[config.mk]
export PLATFORM = asap7
export DESIGN_NAME = gabor_window_fetch
export DESIGN_NICKNAME = d
export VERILOG_FILES = /design/src/rtl/gabor_pkg.sv /design/src/rtl/gabor_rd_tag_pipe.sv /design/src/rtl/gabor_window_fetch.sv
export SDC_FILE = /design/constraint.sdc
export NUM_CORES = 1
export LEC_CHECK = 0
export BUFFER_PORTS_ARGS = -buffer_cell BUFx3_ASAP7_75t_R
export CAP_MARGIN = 20
export CORE_UTILIZATION = 48
export CORNER = WC
export DETAILED_ROUTE_END_ITERATION = 8
export PLACE_DENSITY = 0.74
export SLEW_MARGIN = 10
export SYNTH_ARGS = -nofsm -noshare
export SYNTH_HDL_FRONTEND = slang
export SYNTH_SLANG_ARGS = --single-unit
[constraint.sdc]
# times in ps, capacitances in fF
create_clock -name clk -period 1100 [get_ports clk]
set_clock_uncertainty 15 [all_clocks]
set_input_delay 55 -clock clk [delete_from_list [all_inputs] [get_ports clk]]
set_output_delay 55 -clock clk [all_outputs]
set_load 2 [all_outputs]
[src/rtl/gabor_pkg.sv]
// Shared constants, types and address helpers for the Gabor 5x5 window fetch path.
package gabor_pkg;

   localparam int unsigned ADDR_W     = 19;
   localparam int unsigned PIX_W      = 8;
   localparam int unsigned OUT_W      = 10;
   localparam int unsigned ROW_STRIDE = 516;
   localparam int unsigned WIN        = 5;
   localparam int unsigned IMG_DEPTH  = 266256;
   localparam int unsigned COL_W      = 3;

   typedef logic [PIX_W-1:0] pix_t;
   typedef logic [OUT_W-1:0] opix_t;

   typedef enum logic [1:0] {
      ST_IDLE,
      ST_FETCH,
      ST_DRAIN,
      ST_PRESENT
   } fetch_state_e;

   typedef enum logic [1:0] {
      KIND_HIT,
      KIND_SHIFT,
      KIND_FULL
   } fetch_kind_e;

   typedef struct packed {
      logic             valid;
      logic [COL_W-1:0] col;
   } rd_tag_t;

   // Byte address of one row of a window column.
   function automatic logic [ADDR_W-1:0] row_addr(input logic [ADDR_W-1:0] col_addr,
                                                  input int unsigned row);
      return ADDR_W'(32'(col_addr) + row * ROW_STRIDE);
   endfunction

   // Checked at 32 bits so a row near the image end cannot wrap back into range.
   function automatic logic row_in_range(input logic [ADDR_W-1:0] col_addr,
                                         input int unsigned row);
      return (32'(col_addr) + row * ROW_STRIDE) < IMG_DEPTH;
   endfunction

endpackage

[src/rtl/gabor_rd_tag_pipe.sv]
// Delay line carrying the destination column of each issued read until its data returns.
module gabor_rd_tag_pipe
   import gabor_pkg::*;
#(
   parameter int unsigned DEPTH = 1
) (
   input  logic    clk,
   input  logic    rst,
   input  rd_tag_t tag_in,
   output rd_tag_t tag_out
);

   rd_tag_t pipe_q [DEPTH];

   always_ff @(posedge clk or negedge rst) begin
      if (!rst) begin
         for (int unsigned i = 0; i < DEPTH; i++) pipe_q[i] <= '0;
      end else begin
         pipe_q[0] <= tag_in;
         for (int unsigned i = 1; i < DEPTH; i++) pipe_q[i] <= pipe_q[i-1];
      end
   end

   assign tag_out = pipe_q[DEPTH-1];

endmodule

[src/rtl/gabor_window_fetch.sv]
// Serves 5x5 pixel windows to the Gabor core from a row-banked padded image BRAM,
// reusing the previous window on a same-address hit or a one-column step.
module gabor_window_fetch
   import gabor_pkg::*;
#(
   parameter int unsigned BRAM_LAT = 1
) (
   input  logic                         clk,
   input  logic                         rst,
   input  logic                         flush,
   input  logic                         req_valid,
   input  logic [ADDR_W-1:0]            req_addr,
   output logic                         req_ready,
   output logic                         mem_re,
   output logic [WIN*ADDR_W-1:0]        mem_addr,
   input  logic [WIN*PIX_W-1:0]         mem_rdata,
   output logic                         win_valid,
   input  logic                         win_ready,
   output logic [WIN*WIN*OUT_W-1:0]     win_pixels
);

   localparam logic [COL_W-1:0] LAST_COL = COL_W'(WIN - 1);

   fetch_state_e          state_q, state_d;
   logic [COL_W-1:0]      col_q, col_d;
   logic [ADDR_W-1:0]     base_q, base_d;
   logic [ADDR_W-1:0]     last_q, last_d;
   logic                  cache_valid_q, cache_valid_d;
   logic                  iss_valid_q, iss_valid_d;
   logic                  req_ready_d, mem_re_d, win_valid_d;
   logic [WIN*ADDR_W-1:0] mem_addr_d;
   logic                  accept_c, issue_c, shift_c;
   logic [ADDR_W-1:0]     issue_base_c;
   fetch_kind_e           kind_c;
   rd_tag_t               tag_in_c, tag_out;
   pix_t                  win_q [WIN][WIN];

   assign tag_in_c = '{valid: iss_valid_q, col: col_q};

   gabor_rd_tag_pipe #(.DEPTH(BRAM_LAT)) u_tag_pipe (
      .clk     (clk),
      .rst     (rst),
      .tag_in  (tag_in_c),
      .tag_out (tag_out)
   );

   // Next-state, request classification and read issue.
   always_comb begin
      state_d       = state_q;
      col_d         = col_q;
      base_d        = base_q;
      last_d        = last_q;
      cache_valid_d = cache_valid_q;
      iss_valid_d   = 1'b0;
      mem_re_d      = 1'b0;
      mem_addr_d    = mem_addr;
      win_valid_d   = win_valid;
      issue_c       = 1'b0;
      shift_c       = 1'b0;
      issue_base_c  = base_q;
      accept_c      = (state_q == ST_IDLE) && req_valid && req_ready;

      kind_c = KIND_FULL;
      if (cache_valid_q && !flush) begin
         if (req_addr == last_q)                    kind_c = KIND_HIT;
         else if (req_addr == last_q + ADDR_W'(1))  kind_c = KIND_SHIFT;
      end

      case (state_q)
         ST_IDLE: begin
            if (accept_c) begin
               base_d       = req_addr;
               last_d       = req_addr;
               issue_base_c = req_addr;
               case (kind_c)
                  KIND_HIT: begin
                     state_d     = ST_PRESENT;
                     win_valid_d = 1'b1;
                  end
                  KIND_SHIFT: begin
                     state_d = ST_FETCH;
                     col_d   = LAST_COL;
                     issue_c = 1'b1;
                     shift_c = 1'b1;
                  end
                  default: begin
                     state_d = ST_FETCH;
                     col_d   = '0;
                     issue_c = 1'b1;
                  end
               endcase
            end
         end
         ST_FETCH: begin
            if (col_q == LAST_COL) begin
               state_d = ST_DRAIN;
            end else begin
               col_d   = col_q + COL_W'(1);
               issue_c = 1'b1;
            end
         end
         ST_DRAIN: begin
            // Column 4 is always the last read of a fetch, so its return completes the window.
            if (tag_out.valid && tag_out.col == LAST_COL) begin
               state_d     = ST_PRESENT;
               win_valid_d = 1'b1;
            end
         end
         ST_PRESENT: begin
            if (win_ready) begin
               state_d     = ST_IDLE;
               win_valid_d = 1'b0;
            end
         end
         default: state_d = ST_IDLE;
      endcase

      // A column whose rows are all past the image end still takes its cycle, without a strobe.
      if (issue_c) begin
         iss_valid_d = 1'b1;
         for (int unsigned k = 0; k < WIN; k++) begin
            mem_addr_d[k*ADDR_W +: ADDR_W] = row_addr(issue_base_c + ADDR_W'(col_d), k);
            if (row_in_range(issue_base_c + ADDR_W'(col_d), k)) mem_re_d = 1'b1;
         end
      end

      req_ready_d = (state_d == ST_IDLE);

      if (flush)         cache_valid_d = 1'b0;
      else if (accept_c) cache_valid_d = 1'b1;
   end

   always_ff @(posedge clk or negedge rst) begin
      if (!rst) begin
         state_q       <= ST_IDLE;
         col_q         <= '0;
         base_q        <= '0;
         last_q        <= '0;
         cache_valid_q <= 1'b0;
         iss_valid_q   <= 1'b0;
         req_ready     <= 1'b0;
         mem_re        <= 1'b0;
         mem_addr      <= '0;
         win_valid     <= 1'b0;
      end else begin
         state_q       <= state_d;
         col_q         <= col_d;
         base_q        <= base_d;
         last_q        <= last_d;
         cache_valid_q <= cache_valid_d;
         iss_valid_q   <= iss_valid_d;
         req_ready     <= req_ready_d;
         mem_re        <= mem_re_d;
         mem_addr      <= mem_addr_d;
         win_valid     <= win_valid_d;
      end
   end

   // Window store: column shift on a one-step request, slot load when read data returns.
   always_ff @(posedge clk or negedge rst) begin
      if (!rst) begin
         for (int unsigned r = 0; r < WIN; r++)
            for (int unsigned c = 0; c < WIN; c++) win_q[r][c] <= '0;
      end else begin
         if (shift_c) begin
            for (int unsigned r = 0; r < WIN; r++)
               for (int unsigned c = 0; c < WIN - 1; c++) win_q[r][c] <= win_q[r][c+1];
         end
         for (int unsigned c = 0; c < WIN; c++) begin
            if (tag_out.valid && tag_out.col == COL_W'(c)) begin
               for (int unsigned r = 0; r < WIN; r++) begin
                  win_q[r][c] <= row_in_range(base_q + ADDR_W'(c), r)
                                 ? mem_rdata[r*PIX_W +: PIX_W] : '0;
               end
            end
         end
      end
   end

   always_comb begin
      win_pixels = '0;
      for (int unsigned r = 0; r < WIN; r++)
         for (int unsigned c = 0; c < WIN; c++)
            win_pixels[(r*WIN + c)*OUT_W +: OUT_W] = opix_t'(win_q[r][c]);
   end

endmodule
## Word level (Yosys, flattened, before mapping)

Cells that the tools add are included.

| word-level totals | value |
|---|---|
| bits in registers | 347 |
| input port bits | 64 |
| output and inout bits | 348 |
| logic and storage cells | 220 |

| operators by class | value |
|---|---|
| $add $sub $neg | 31 |
| $lt $le $gt $ge | 30 |
| equal/unequal tests | 15 |
| mux-type cells | 86 |
| reduce and logical (&&, ||, !) cells | 21 |

Operators with widths:

| kind | count |
|---|---|
| 20-bit by 19-bit < comparator with 1-bit output, second input constant | 24 |
| 8-bit two-way mux | 45 |
| 19-bit by 11-bit adder with 20-bit output, second input constant | 12 |
| 32-bit two-way mux | 5 |
| 19-bit by 10-bit adder with 20-bit output, second input constant | 6 |
| 19-bit by 12-bit adder with 20-bit output, second input constant | 6 |
| 19-bit < comparator, second input constant | 6 |
| 19-bit by 1-bit adder with 19-bit output, second input constant | 2 |
| 19-bit by 2-bit adder with 19-bit output, second input constant | 2 |
| 19-bit equality test | 2 |
| 19-bit two-way mux | 2 |
| 19-bit by 3-bit adder with 19-bit output | 1 |
| 19-bit by 3-bit adder with 19-bit output, second input constant | 1 |
| 1-bit two-way mux | 19 |
| 2-bit two-way mux | 8 |
| 3-bit case mux with 2 select lines | 2 |
| 2-bit nonzero test | 5 |
| 1-bit logical AND | 8 |
| 2-bit case mux with 4 select lines | 1 |
| 3-bit by 2-bit equality test with 1-bit output, second input constant | 2 |
| 3-bit equality test, second input constant | 2 |
| 2-bit logical NOT | 3 |
| 3-bit two-way mux | 2 |
| 2-bit inequality test, second input constant | 3 |
| other kinds (12) | 14 |

## Depth between registers and ports, before layout

Gate-level depths: netlist (run 1).

| depth | value |
|---|---|
| depth in word-level cells | 17 |
| gate-level depth with buffers | 26 |
| depth with buffers taken out | 18 |

## Hierarchy

From an unflattened synthesis (run 1), not the netlist that was laid out.

| unflattened totals | value |
|---|---|
| cells, all modules | 2386 |
| area, all modules | 316.896 sq um |

By module, submodules not included:

| module | times used | cells each | area an instance (sq um) | sequential area each (sq um) |
|---|---|---|---|---|
| gabor_window_fetch | 1 | 2377 | 315.045 | 125.475 |
| gabor_rd_tag_pipe | 1 | 9 | 1.852 | 1.516 |

## Least setup slack after synthesis (run 1)

No wires, ideal clock.

| timing path | value |
|---|---|
| path type | register to register |
| from | register last_q[1] |
| to | register mem_addr[37] |
| setup time | 10.9 ps |
| arrival time | 1241.3 ps |
| data required time | 1074.1 ps |
| setup slack | -167.2 ps |
| cell stages (with the launch flop) | 26 |
| buffers on the path | 9 |
| period minus slack after synthesis | 1267.2 ps |
| path through | DFFASRHQNx1 -> BUFx2 -> OR5x1 -> BUFx3 -> OR4x1 -> AND5x1 -> AO21x1 -> OR3x1 -> AND3x1 -> BUFx3 -> BUFx6f -> BUFx3 -> AO221x1 -> FAx1 -> BUFx2 -> NOR3x1 -> OA31x2 -> OA222x2 -> BUFx2 -> AND2x2 -> OR2x2 -> BUFx2 -> OR4x1 -> OR5x1 -> OA211x2 -> BUFx3 |

| between the ends | value |
|---|---|
| cells in the longest elaborated chain, start to end | 11 |
| elaborated cells between the ends (all ways) | 16 |
| those cells by class | 3 x add/sub; 3 x eq/ne; 9 x mux; 1 x reduce/logical |

Ends and longest elaborated chain:

| what | RTL line | text |
|---|---|---|
| start: declaration | gabor_window_fetch.sv:27 | `logic [ADDR_W-1:0] last_q, last_d;` |
| start signal: assignment | gabor_window_fetch.sv:149 | `last_q <= last_d;` |
| 19-bit by 1-bit adder with 19-bit output | gabor_window_fetch.sv:66 | `else if (req_addr == last_q + ADDR_W'(1)) kind_c = KIND_SHIFT;` |
| 19-bit equality test | gabor_window_fetch.sv:66 |  |
| 2-bit two-way mux | gabor_window_fetch.sv:66 |  |
| 2-bit two-way mux (*) | gabor_window_fetch.sv:65 | `if (req_addr == last_q) kind_c = KIND_HIT;` |
| 2-bit two-way mux (*) | gabor_window_fetch.sv:64 | `if (cache_valid_q && !flush) begin` |
| 2-bit by 1-bit equality test with 1-bit output or 2-bit logical NOT (tied branches) | gabor_window_fetch.sv:75 | `case (kind_c)` |
| 3-bit case mux with 2 select lines (*) | gabor_window_fetch.sv:75 |  |
| 3-bit two-way mux (*) | gabor_window_fetch.sv:71 | `if (accept_c) begin` |
| 3-bit case mux with 2 select lines (*) | gabor_window_fetch.sv:69 | `case (state_q)` |
| named net col_d[2] | gabor_window_fetch.sv:25 | `logic [COL_W-1:0] col_q, col_d;` |
| 19-bit by 3-bit adder with 19-bit output (*) | gabor_window_fetch.sv:122 | `mem_addr_d[k*ADDR_W +: ADDR_W] = row_addr(issue_base_c + ADDR_W'(col_d), k);` |
| 19-bit by 10-bit adder with 20-bit output (*) | n/a |  |
| end signal: assignment | gabor_window_fetch.sv:154 | `mem_addr <= mem_addr_d;` |
| end: declaration | gabor_window_fetch.sv:15 | `output logic [WIN*ADDR_W-1:0] mem_addr,` |

Mark *: on every way through the listed nets, which the timed path passes. The rest lies on a longest branch.
A chain may end at the register's enable or synchronous reset.

## Worst setup path after layout (run 1)

Same ends and word-level chain as after synthesis.

==> results of run 1 <==
==> synth_stat cells, drive strengths merged (13+ instances only) <==
cell,count,area [um^2]
OR5,29,3.383
OAI21,33,3.849
OR3,64,5.599
AO221,30,4.374
AND4,47,4.811
AND3,103,9.010
NAND2,212,18.60
AND2,53,4.636
INV,362,15.92
XOR2,27,4.330
OA211,41,4.782
BUF,274,21.43
OR2,47,4.112
OR4,48,4.899
XNOR2,65,10.44
OA21,74,7.552
AO32,40,4.666
AOI221,13,2.654
OA31,13,2.843
AO21,193,16.88
AO22,30,3.937
AOI21,50,5.832
AOI22,103,15.02
NOR2,46,4.082
DFFASRHQN,335,127.0
AO31,16,3.732
==> repair_timing <==
item	4_1_cts	5_1_grt
endpoints found under the setup margin	18	24
hold endpoints to repair	313	11
pin swaps	1	17
hold buffers	160	6
setup buffers	4	17
==> through the flow <==
| step | area [um^2] | utilization |
|---|---|---|
| 3_3_place_gp | 363.8 | 0.5471 |
| 2_1_floorplan | 341.2 | - |
| 3_5_place_dp | 363.8 | 0.5471 |
| 5_1_grt | 386.6 | 0.5814 |
| 6_report | 386.6 | 0.5814 |
| 4_1_cts | 384.7 | 0.5787 |
==> layout make-up <==
cell class              count  area share
clock buffers              29     0.01961
clock inverters             8    0.003206
inverters                 362     0.04134
multi-input cells        1433      0.4128
flip-flops and latches    335      0.3285
well taps                 238     0.01795
tie cells                 385     0.04356
repair buffers            618      0.1330
==> flip-flops by register name, indices dropped and copies added, names as in the netlist <==
register            count
col_q                   3
iss_valid_q             1
base_q                 19
win_pixels            200
last_q                 19
mem_re                  1
u_tag_pipe.tag_out      4
win_valid               1
state_q                 2
mem_addr               83
req_ready               1
cache_valid_q           1
==> final timing paths <==
kind | end | depth (start not counted)
setup / recovery | mem_addr[37] | 18
hold / removal | win_pixels[232] | 5
setup reg to reg | mem_addr[37] | 18
hold reg to reg | u_tag_pipe.tag_out[3] | 1
max in group asynchronous | mem_addr[28] | 6
min in group asynchronous | win_pixels[176] | 5
==> power groups by stage <==
stage / Sequential (mW) / Clock (mW) / Combinational, mW
after detailed placement: 0.504 / 0 / 1.04
after floorplan: 0.487 / 0 / 0.799
after global placement: 0.501 / 0 / 1.03
final: 0.499 / 0.221 / 1.08
after global routing: 0.506 / 0.231 / 1.12
after CTS: 0.499 / 0.222 / 1.06
==> metal layers <==
layer	track usage	vias to the layer above
M7	0	-
M6	0	0
M5	0.02573	2
M4	0.03674	349
M3	0.2740	2620
M2	0.3078	14409
M1	-	9260
==> cell families (layout without fill, tap and decap cells) <==
group                      count (synthesis)  after routing
adders and majority gates                  2              2
other                                      2            385
xor gates and xnor gates                  92             92
buffers and inverters                    636           1017
AOI/OAI and AO/OA                        659            659
DFF                                      335            335
and+or+nand+nor                          680            680
==> worst max-delay path, stage by stage, from the launching register on <==
cell         delay [ps]
DFFASRHQNx1          92
OR5x1                97
BUFx3                40
OR4x1                54
XNOR2x2              45
OA211x2              43
AND4x1               54
AND3x2               49
AO221x1              43
FAx1                 45
BUFx3                53
INVx1                21
AND5x1               55
OA222x2              74
AOI21x1              38
OR2x2                54
OR4x1                73
OR5x1                75
OA211x2              56
==> results.sh, run 1 <==
export IMPL_grt_total_usage=0.1319
export IMPL_syn_inst=2406
export IMPL_yosysSeqAreaShare=0.3928
export IMPL_cts_max_path_buffers=3
export IMPL_p_switching_mw=0.7606
export IMPL_fp_dieW_um=27.95
export IMPL_tightestPinTransition_ps=284.8
export IMPL_grt_pass1_wl_um=13430
export IMPL_cp_data_arrival_time_ps=1199
export IMPL_nNetsFinal=3222
export IMPL_dr_pass1_iters=4
export IMPL_rsz0062_at_grt="yes"
export IMPL_cts_sinks=335
export IMPL_peakVddDrop_mv=2.120
export IMPL_post_route_min_period_ps=1092
export IMPL_synth_comb_area_leader="compound AO/OA/AOI/OAI gates"
export IMPL_seqPwrFrac=0.277
export IMPL_power_internal_mw=1.035
export IMPL_min_from="mem_rdata[34]"
export IMPL_drc=0
export IMPL_fillers=3318
export IMPL_post_drt_wl_per_cell_um=2.641
export IMPL_cellPowerDensity_nw_per_um2=4656
export IMPL_wl_um=9001
export IMPL_die_area_um2=781.4
export IMPL_dp_hpwl_um=6670
export IMPL_synth_warnings=1
export IMPL_fmax_mhz=916.0
export IMPL_period_share=0.9924
export IMPL_ant_nets=0
export IMPL_num_antenna_cells=0
export IMPL_dp_slack_ps=-25.39
export IMPL_start_kind="flop"
export IMPL_total_power_mw=1.800
export IMPL_rows=95
export IMPL_setup_viol=0
export IMPL_drive_gt1_frac=0.3211
export IMPL_clkLatencyLatePin_ps=134
export IMPL_io_buffers=361
export IMPL_critical_path_required_ps=1207
export IMPL_synthFlopType="DFFASRHQNx1"
export IMPL_synth_compound_area_frac=0.2478
export IMPL_dieHeight_um=27.95
export IMPL_hp_class="in -> reg"
export IMPL_core_area_um2=664.8
export IMPL_dp_cells=3184
export IMPL_rrSetupSlack_ps=8
export IMPL_seqCellArea_um2=127.0
export IMPL_gp_congestion=0.6109
export IMPL_status="finished clean"
export IMPL_async_flop_share=1.000
export IMPL_ctsHtreeMaxLevel=1
export IMPL_final_common_cell="BUFx3"
export IMPL_clkTransAtPathRegs_ps=24
export IMPL_worst_slack_ps=8.341
export IMPL_maxCapViolCount=0
export IMPL_hold_ws_ps=5.654
export IMPL_multi_input_comb_area_um2=159.6
export IMPL_synth_fa_ha_area_frac=0.001263
export IMPL_area_growth_syn_to_layout_pct=19.56
export IMPL_netlist_area_um2=323.3
export IMPL_crit_fanout=8
export IMPL_swShare=0.4226
export IMPL_wl_m3_um=4447
export IMPL_mostFrequentLayoutCells="371 x BUFx3, 355 x INVx1, 335 x DFFASRHQNx1, 335 x TIEHIx1, 235 x BUFx2"
export IMPL_root_buffer="BUFx8"
export IMPL_syn_avg_cell_area_um2=0.1344
export IMPL_setup_tns_ps=0
export IMPL_synth_xor_area_share=0.04568
export IMPL_finalMaxSlewViolations=0
export IMPL_slew_headroom=0.1099
export IMPL_end_kind="flop"
export IMPL_crit_type="reg -> reg"
export IMPL_clockPowerShare=0.123
export IMPL_initial_core_util=0.4863
export IMPL_cts_made_buffers=21
export IMPL_drt_iter0_drc=877
export IMPL_wl_m4_um=1335
export IMPL_gr_total_overflow=0
export IMPL_routed_via_density=7.817
export IMPL_crit_start="last_q[1]"
export IMPL_synth_simple_area_share=0.1967
export IMPL_wl_m2_um=2898
export IMPL_stdcell_count=3408
export IMPL_synth_cell_type_count=50
export IMPL_synth_seq_cells=335
export IMPL_p_leak_nw=4306
export IMPL_grt_pass1_vias=23324
export IMPL_tritoncts="done"
export IMPL_grt_max_degree=89
export IMPL_combPwrFrac=0.600
export IMPL_final_hold_violation_count=0
export IMPL_io_pins=412
export IMPL_r2r_start="last_q[1]"
export IMPL_dr_total_vias=26640
(Power assumes the default switching activity.)
==> run 2: changes to the inputs <==
ABC_AREA = 1   (was not set)
PLACE_DENSITY = 0.73   (was 0.74)
==> results.sh, run 2 <==
export IMPL_synth_top_area_share=0.3491
export IMPL_area_growth_syn_to_layout_pct=17.89
export IMPL_period_share=0.9588
export IMPL_grt_max_degree=82
export IMPL_fmax_mhz=948.1
export IMPL_grt_pass1_vias=24250
export IMPL_hp_class="in -> reg"
export IMPL_num_antenna_cells=0
export IMPL_rsz0062_at_grt="yes"
export IMPL_synth_compound_area_frac=0.2115
export IMPL_clkLatencyLatePin_ps=132
export IMPL_cp_data_arrival_time_ps=1137
export IMPL_yosysMostFrequentCell="NAND2x1"
export IMPL_root_buffer="BUFx8"
export IMPL_syn_avg_cell_area_um2=0.1236
export IMPL_worst_slack_ps=45.28
export IMPL_dieHeight_um=29.53
export IMPL_drive_gt1_frac=0.2534
export IMPL_fp_dieW_um=29.53
export IMPL_ctsHtreeMaxLevel=1
export IMPL_path_cells="XOR2x2, INVx1, OR4x1, OR3x1, NOR2x1, AOI21x1, INVx1, AO32x1, FAx1, INVx1, FAx1, AOI21x1, NAND2x2, NOR2x2, NAND2x2, NAND2x2, AND2x4, NAND2x2, OAI21x1, NAND2x2, NAND2x2, NOR2x1, NOR2x2"
export IMPL_status="finished clean"
export IMPL_drc=0
export IMPL_mostFrequentLayoutCells="549 x NAND2x1, 474 x INVx1, 367 x BUFx3"
export IMPL_synth_seq_cells=335
export IMPL_dr_pass1_iters=4
export IMPL_fillers=4093
export IMPL_finalMaxSlewViolations=0
export IMPL_crit_family="simple AND/OR/NAND/NOR gates"
export IMPL_tritoncts="done"
export IMPL_maxCapViolCount=0
export IMPL_clkTransAtPathRegs_ps=27
export IMPL_wl_m2_um=3358
export IMPL_post_route_min_period_ps=1055
export IMPL_seqCellArea_um2=127.0
export IMPL_crit_fanout=8
export IMPL_multi_input_comb_area_um2=199.6
export IMPL_wl_m3_um=4332
export IMPL_synth_xor_area_share=0.03615
export IMPL_p_leak_nw=4040
export IMPL_drt_iter0_drc=543
export IMPL_cts_max_path_buffers=3
export IMPL_crit_slowest_cell="DFFASRHQNx1"
export IMPL_end_kind="flop"
export IMPL_yosys_top_cells_count="549 x NAND2x1, 478 x INVx1, 335 x DFFASRHQNx1, 274 x NOR2x1, 183 x AOI21x1"
export IMPL_synth_top_cell_by_area="DFFASRHQNx1"
export IMPL_hold_ws_ps=3.837
export IMPL_synth_comb_area_leader="simple AND/OR/NAND/NOR gates"
export IMPL_setup_tns_ps=0
export IMPL_io_pins=412
export IMPL_gr_total_overflow=0
export IMPL_final_core_utilization=0.5722
export IMPL_grt_total_usage=0.1238
export IMPL_dr_total_vias=27772
export IMPL_dp_slack_ps=24.61
export IMPL_critical_path_required_ps=1182
export IMPL_final_hold_violation_count=0
export IMPL_largest_reg_flops=200
export IMPL_grt_pass1_wl_um=13780
export IMPL_synthTopCellsByArea="DFFASRHQNx1 35%, NAND2x1 13%, NOR2x1 6.6%"
export IMPL_max_stage_delay_ps=123
export IMPL_wl_um=9189
export IMPL_yosysSeqAreaShare=0.3491
export IMPL_synth_warnings=1
export IMPL_core_area_um2=749.5
export IMPL_synth_fa_ha_area_frac=0.001122
export IMPL_crit_top_cell="NAND2x2"
export IMPL_slew_headroom=0.1851
export IMPL_ant_nets=0
export IMPL_final_common_cell="NAND2x1"
export IMPL_synth_simple_area_share=0.2995
export IMPL_netlist_area_um2=363.8
export IMPL_io_buffers=361
export IMPL_peakVddDrop_mv=3.047
export IMPL_die_area_um2=872.0
export IMPL_synthFlopType="DFFASRHQNx1"
export IMPL_cellPowerDensity_nw_per_um2=5248
export IMPL_cts_sinks=335
export IMPL_gp_congestion=0.6142
export IMPL_rows=101
export IMPL_post_drt_wl_per_cell_um=2.309
export IMPL_cts_made_buffers=21
export IMPL_syn_inst=2944
export IMPL_synth_cell_type_count=42
export IMPL_wl_m4_um=1232
export IMPL_routed_via_density=6.980
export IMPL_nNetsFinal=3779
export IMPL_crit_type="reg -> reg"
export IMPL_tightestPinTransition_ps=260.8
export IMPL_start_kind="flop"
export IMPL_dp_hpwl_um=7140
export IMPL_initial_core_util=0.4853
export IMPL_timing_critical_path_buf_inv=3
export IMPL_async_flop_share=1.000
export IMPL_setup_viol=0
-- run 2: changes by cell type after synthesis, moves of 77 or more --
cell / change
OAI21x1: +138
AOI21x1: +133
NAND2x1: +338
BUFx2: -77
INVx1: +121
AOI22x1: -98
NOR2x1: +229
-- run 2: area by class of cell --
type | count | area share
Clock inverter | 7 | 0.002142
Tie cell | 385 | 0.03926
Clock buffer | 29 | 0.01815
Timing Repair Buffer | 558 | 0.1097
Multi-Input combinational cell | 1913 | 0.4654
Tap cell | 253 | 0.01720
Sequential cell | 335 | 0.2961
Inverter | 499 | 0.05201
-- run 2: cell families (layout without fill, tap and decap cells) --
kind of cell,count (synthesis),in the layout
other cells,2,385
fa+ha+maj,2,2
simple gates,1158,1158
buf+inv,694,1093
xor+xnor,82,82
compound gates,671,671
flops,335,335
-- run 2: worst paths after layout --
path | from | to | slack (ps) | cells after the start
max | last_q[9] | mem_addr[90] | 45 | 23
min | mem_rdata[28] | win_pixels[184] | 4 | 5
max reg2reg | last_q[9] | mem_addr[90] | 45 | 23
min reg2reg | iss_valid_q | u_tag_pipe.tag_out[3] | 53 | 1
max in group asynchronous | rst | win_pixels[102] | 822 | 6
min in group asynchronous | rst | last_q[16] | 16 | 5
-- run 2: repair_timing --
action / in CTS / in global routing
setup buffers: 0 / 12
endpoints found under the setup margin: 0 / 29
hold buffers: 147 / 1
hold endpoints to repair: 297 / 1
-- run 2: metal layers --
layer  vias up  track usage
M3        2011       0.2431
M4         314      0.03095
M2       15111       0.3132
M5           2      0.01983
M6           2            0
M7           -            0
M1       10332            -
-- run 2: stage by stage --
stage	area (um^2)	cells	total power, mW
CTS	427.7	3966	2.247
global placement	408.2	3783	2.007
finish	428.9	3979	2.251
detailed placement	408.2	3783	2.015
global route	428.9	3979	2.337
floorplan	380.5	3327	1.692
-- run 2: where the power goes --
part | internal (mW) | switching, mW
logic | 0.591 | 0.842
registers | 0.485 | 0.106
clock network | 0.119 | 0.104
total | 1.19 | 1.05
-- run 2: tightest hold or removal path, stage by stage --
cell	delay (ps)
BUFx2	24
BUFx3	33
NAND2x1	19
OA21x2	32
AOI21x1	12
==> run 3: changes to the inputs <==
==> constraint.sdc (replaced) <==
# times in ps, capacitances in fF
create_clock -name clk -period 1100 [get_ports clk]
set_clock_uncertainty 15 [all_clocks]
set_input_delay 220 -clock clk [delete_from_list [all_inputs] [get_ports clk]]
set_output_delay 220 -clock clk [all_outputs]
set_load 2 [all_outputs]
==> results.sh, run 3 (synthesis results as in run 2) <==
export IMPL_tightestPinTransition_ps=267.8
export IMPL_die_area_um2=872.0
export IMPL_initial_core_util=0.4853
export IMPL_drive_gt1_frac=0.2418
export IMPL_clkLatencyLatePin_ps=136
export IMPL_hold_ws_ps=46.81
export IMPL_largest_reg_flops=200
export IMPL_crit_type="reg -> reg"
export IMPL_dp_hpwl_um=7209
export IMPL_nNetsFinal=3726
export IMPL_ctsHtreeMaxLevel=1
export IMPL_start_kind="flop"
export IMPL_crit_fanout=6
export IMPL_cts_made_buffers=21
export IMPL_grtUsagem4=0.02917
export IMPL_grt_busiest_layer="M2"
export IMPL_grt_max_degree=80
export IMPL_drt_iter0_drc=484
export IMPL_fmax_mhz=957.6
export IMPL_core_area_um2=749.5
export IMPL_seqCellArea_um2=127.0
export IMPL_setup_viol=0
export IMPL_final_common_cell="NAND2x1"
export IMPL_dr_total_vias=27383
export IMPL_period_share=0.9493
export IMPL_io_pins=412
export IMPL_ant_nets=0
export IMPL_wl_um=8974
export IMPL_finalMaxSlewViolations=0
export IMPL_cp_data_arrival_time_ps=1126
export IMPL_gr_total_overflow=0
export IMPL_fillers=4110
export IMPL_end_kind="flop"
export IMPL_io_buffers=361
export IMPL_max_stage_delay_ps=103
export IMPL_multi_input_comb_area_um2=199.4
export IMPL_drc=0
export IMPL_maxCapViolCount=0
export IMPL_tritoncts="done"
export IMPL_dieHeight_um=29.53
export IMPL_mostFrequentLayoutCells="549 x NAND2x1, 473 x INVx1, 374 x BUFx3"
export IMPL_use_m3=0.2412
export IMPL_grt_pass1_wl_um=13490
export IMPL_slew_headroom=0.1632
export IMPL_area_growth_syn_to_layout_pct=16.62
export IMPL_postCtsSetupRepairBufs=0
export IMPL_cts_resized=0
export IMPL_holdBufCountCts=0
export IMPL_num_antenna_cells=0
export IMPL_fp_dieW_um=29.53
export IMPL_status="finished clean"
export IMPL_total_power_mw=2.274
export IMPL_clkTransAtPathRegs_ps=24
export IMPL_cts_max_path_buffers=3
export IMPL_critical_path_required_ps=1182
export IMPL_post_route_min_period_ps=1044
export IMPL_grt_pass1_vias=24292
export IMPL_cts_sinks=335
export IMPL_rsz0062_at_grt="no"
export IMPL_dr_pass1_iters=4
export IMPL_post_drt_wl_per_cell_um=2.286
export IMPL_routed_via_density=6.977
export IMPL_rows=101
export IMPL_cellPowerDensity_nw_per_um2=5359
export IMPL_gr_usage_m2=0.2994
export IMPL_grt_total_usage=0.1208
export IMPL_gp_congestion=0.6063
export IMPL_final_hold_violation_count=0
export IMPL_root_buffer="BUFx8"
export IMPL_hp_class="reg -> reg"
export IMPL_p_leak_nw=4014
export IMPL_path_cells="NOR2x1, NAND2x2, NOR2x1, NAND2x2, OR3x1, XOR2x2, INVx1, OR4x1, NOR2x1, AOI21x1, OAI21x1, FAx1, AOI21x1, NAND2x2, NOR2x2, NAND2x2, NAND2x2, AND2x4, NOR2x1, INVx2, OAI21x1, NAND2x1, NOR2x1, AOI21x1"
export IMPL_peakVddDrop_mv=2.911
export IMPL_crit_slowest_cell="DFFASRHQNx1"
[run 3: routing by layer]
metal | wire [um] | vias to the layer above | share of wire
M2 | 3288 | 14899 | 0.37
M6 | 0 | 0 | 0
M1 | - | 10225 | -
M5 | 288 | 2 | 0.032
M3 | 4245 | 1959 | 0.47
M4 | 1151 | 298 | 0.13
M7 | 0 | - | 0
[run 3: critical path: cells and delay by family, from the launching register on]
family                     cells  cell delay, ps
buffers and inverters          2              34
AOI/OAI and AO/OA              5             160
and+or+nand+nor               15             590
DFF                            1             103
xor gates and xnor gates       1              54
adders and majority gates      1              45
[run 3: final cells by class]
type / instances / share of cell area
Clock inverter: 5 / 0.001168
Clock buffer: 30 / 0.01766
Tie cell: 385 / 0.03969
Sequential cell: 335 / 0.2993
Timing Repair Buffer: 505 / 0.1018
Tap cell: 253 / 0.01739
Multi-Input combinational cell: 1913 / 0.4701
Inverter: 499 / 0.05289
[run 3: final timing paths]
check                      cells past startpoint        start                     to  slack (ps)
setup reg to reg                              24    last_q[0]           mem_addr[70]          56
min in group asynchronous                      1          rst              last_q[9]          60
setup / recovery                              24    last_q[0]           mem_addr[70]          56
hold / removal                                 1  iss_valid_q  u_tag_pipe.tag_out[3]          47
hold reg to reg                                1  iss_valid_q  u_tag_pipe.tag_out[3]          47
max in group asynchronous                      3          rst           mem_addr[22]         654
[run 3: through the flow]
step / setup TNS [ps] / instance area, um^2 / instances / setup slack (ps) / utilization
5_1_grt: 0 / 424.3 / 3925 / 14.59 / 0.5660
4_1_cts: 0 / 424.3 / 3925 / 61.10 / 0.5660
3_3_place_gp: -43.72 / 416.3 / 3890 / -11.61 / 0.5554
2_1_floorplan: 0 / 380.9 / 3327 / 0.03930 / -
6_report: 0 / 424.3 / 3925 / 55.78 / 0.5660
3_5_place_dp: -249.8 / 416.3 / 3890 / -23.54 / 0.5554
[run 3: where the power goes]
part           internal (mW)  switching, mW  total, mW
Clock                  0.113          0.102      0.215
Sequential             0.485          0.103      0.589
Combinational          0.619          0.848       1.47
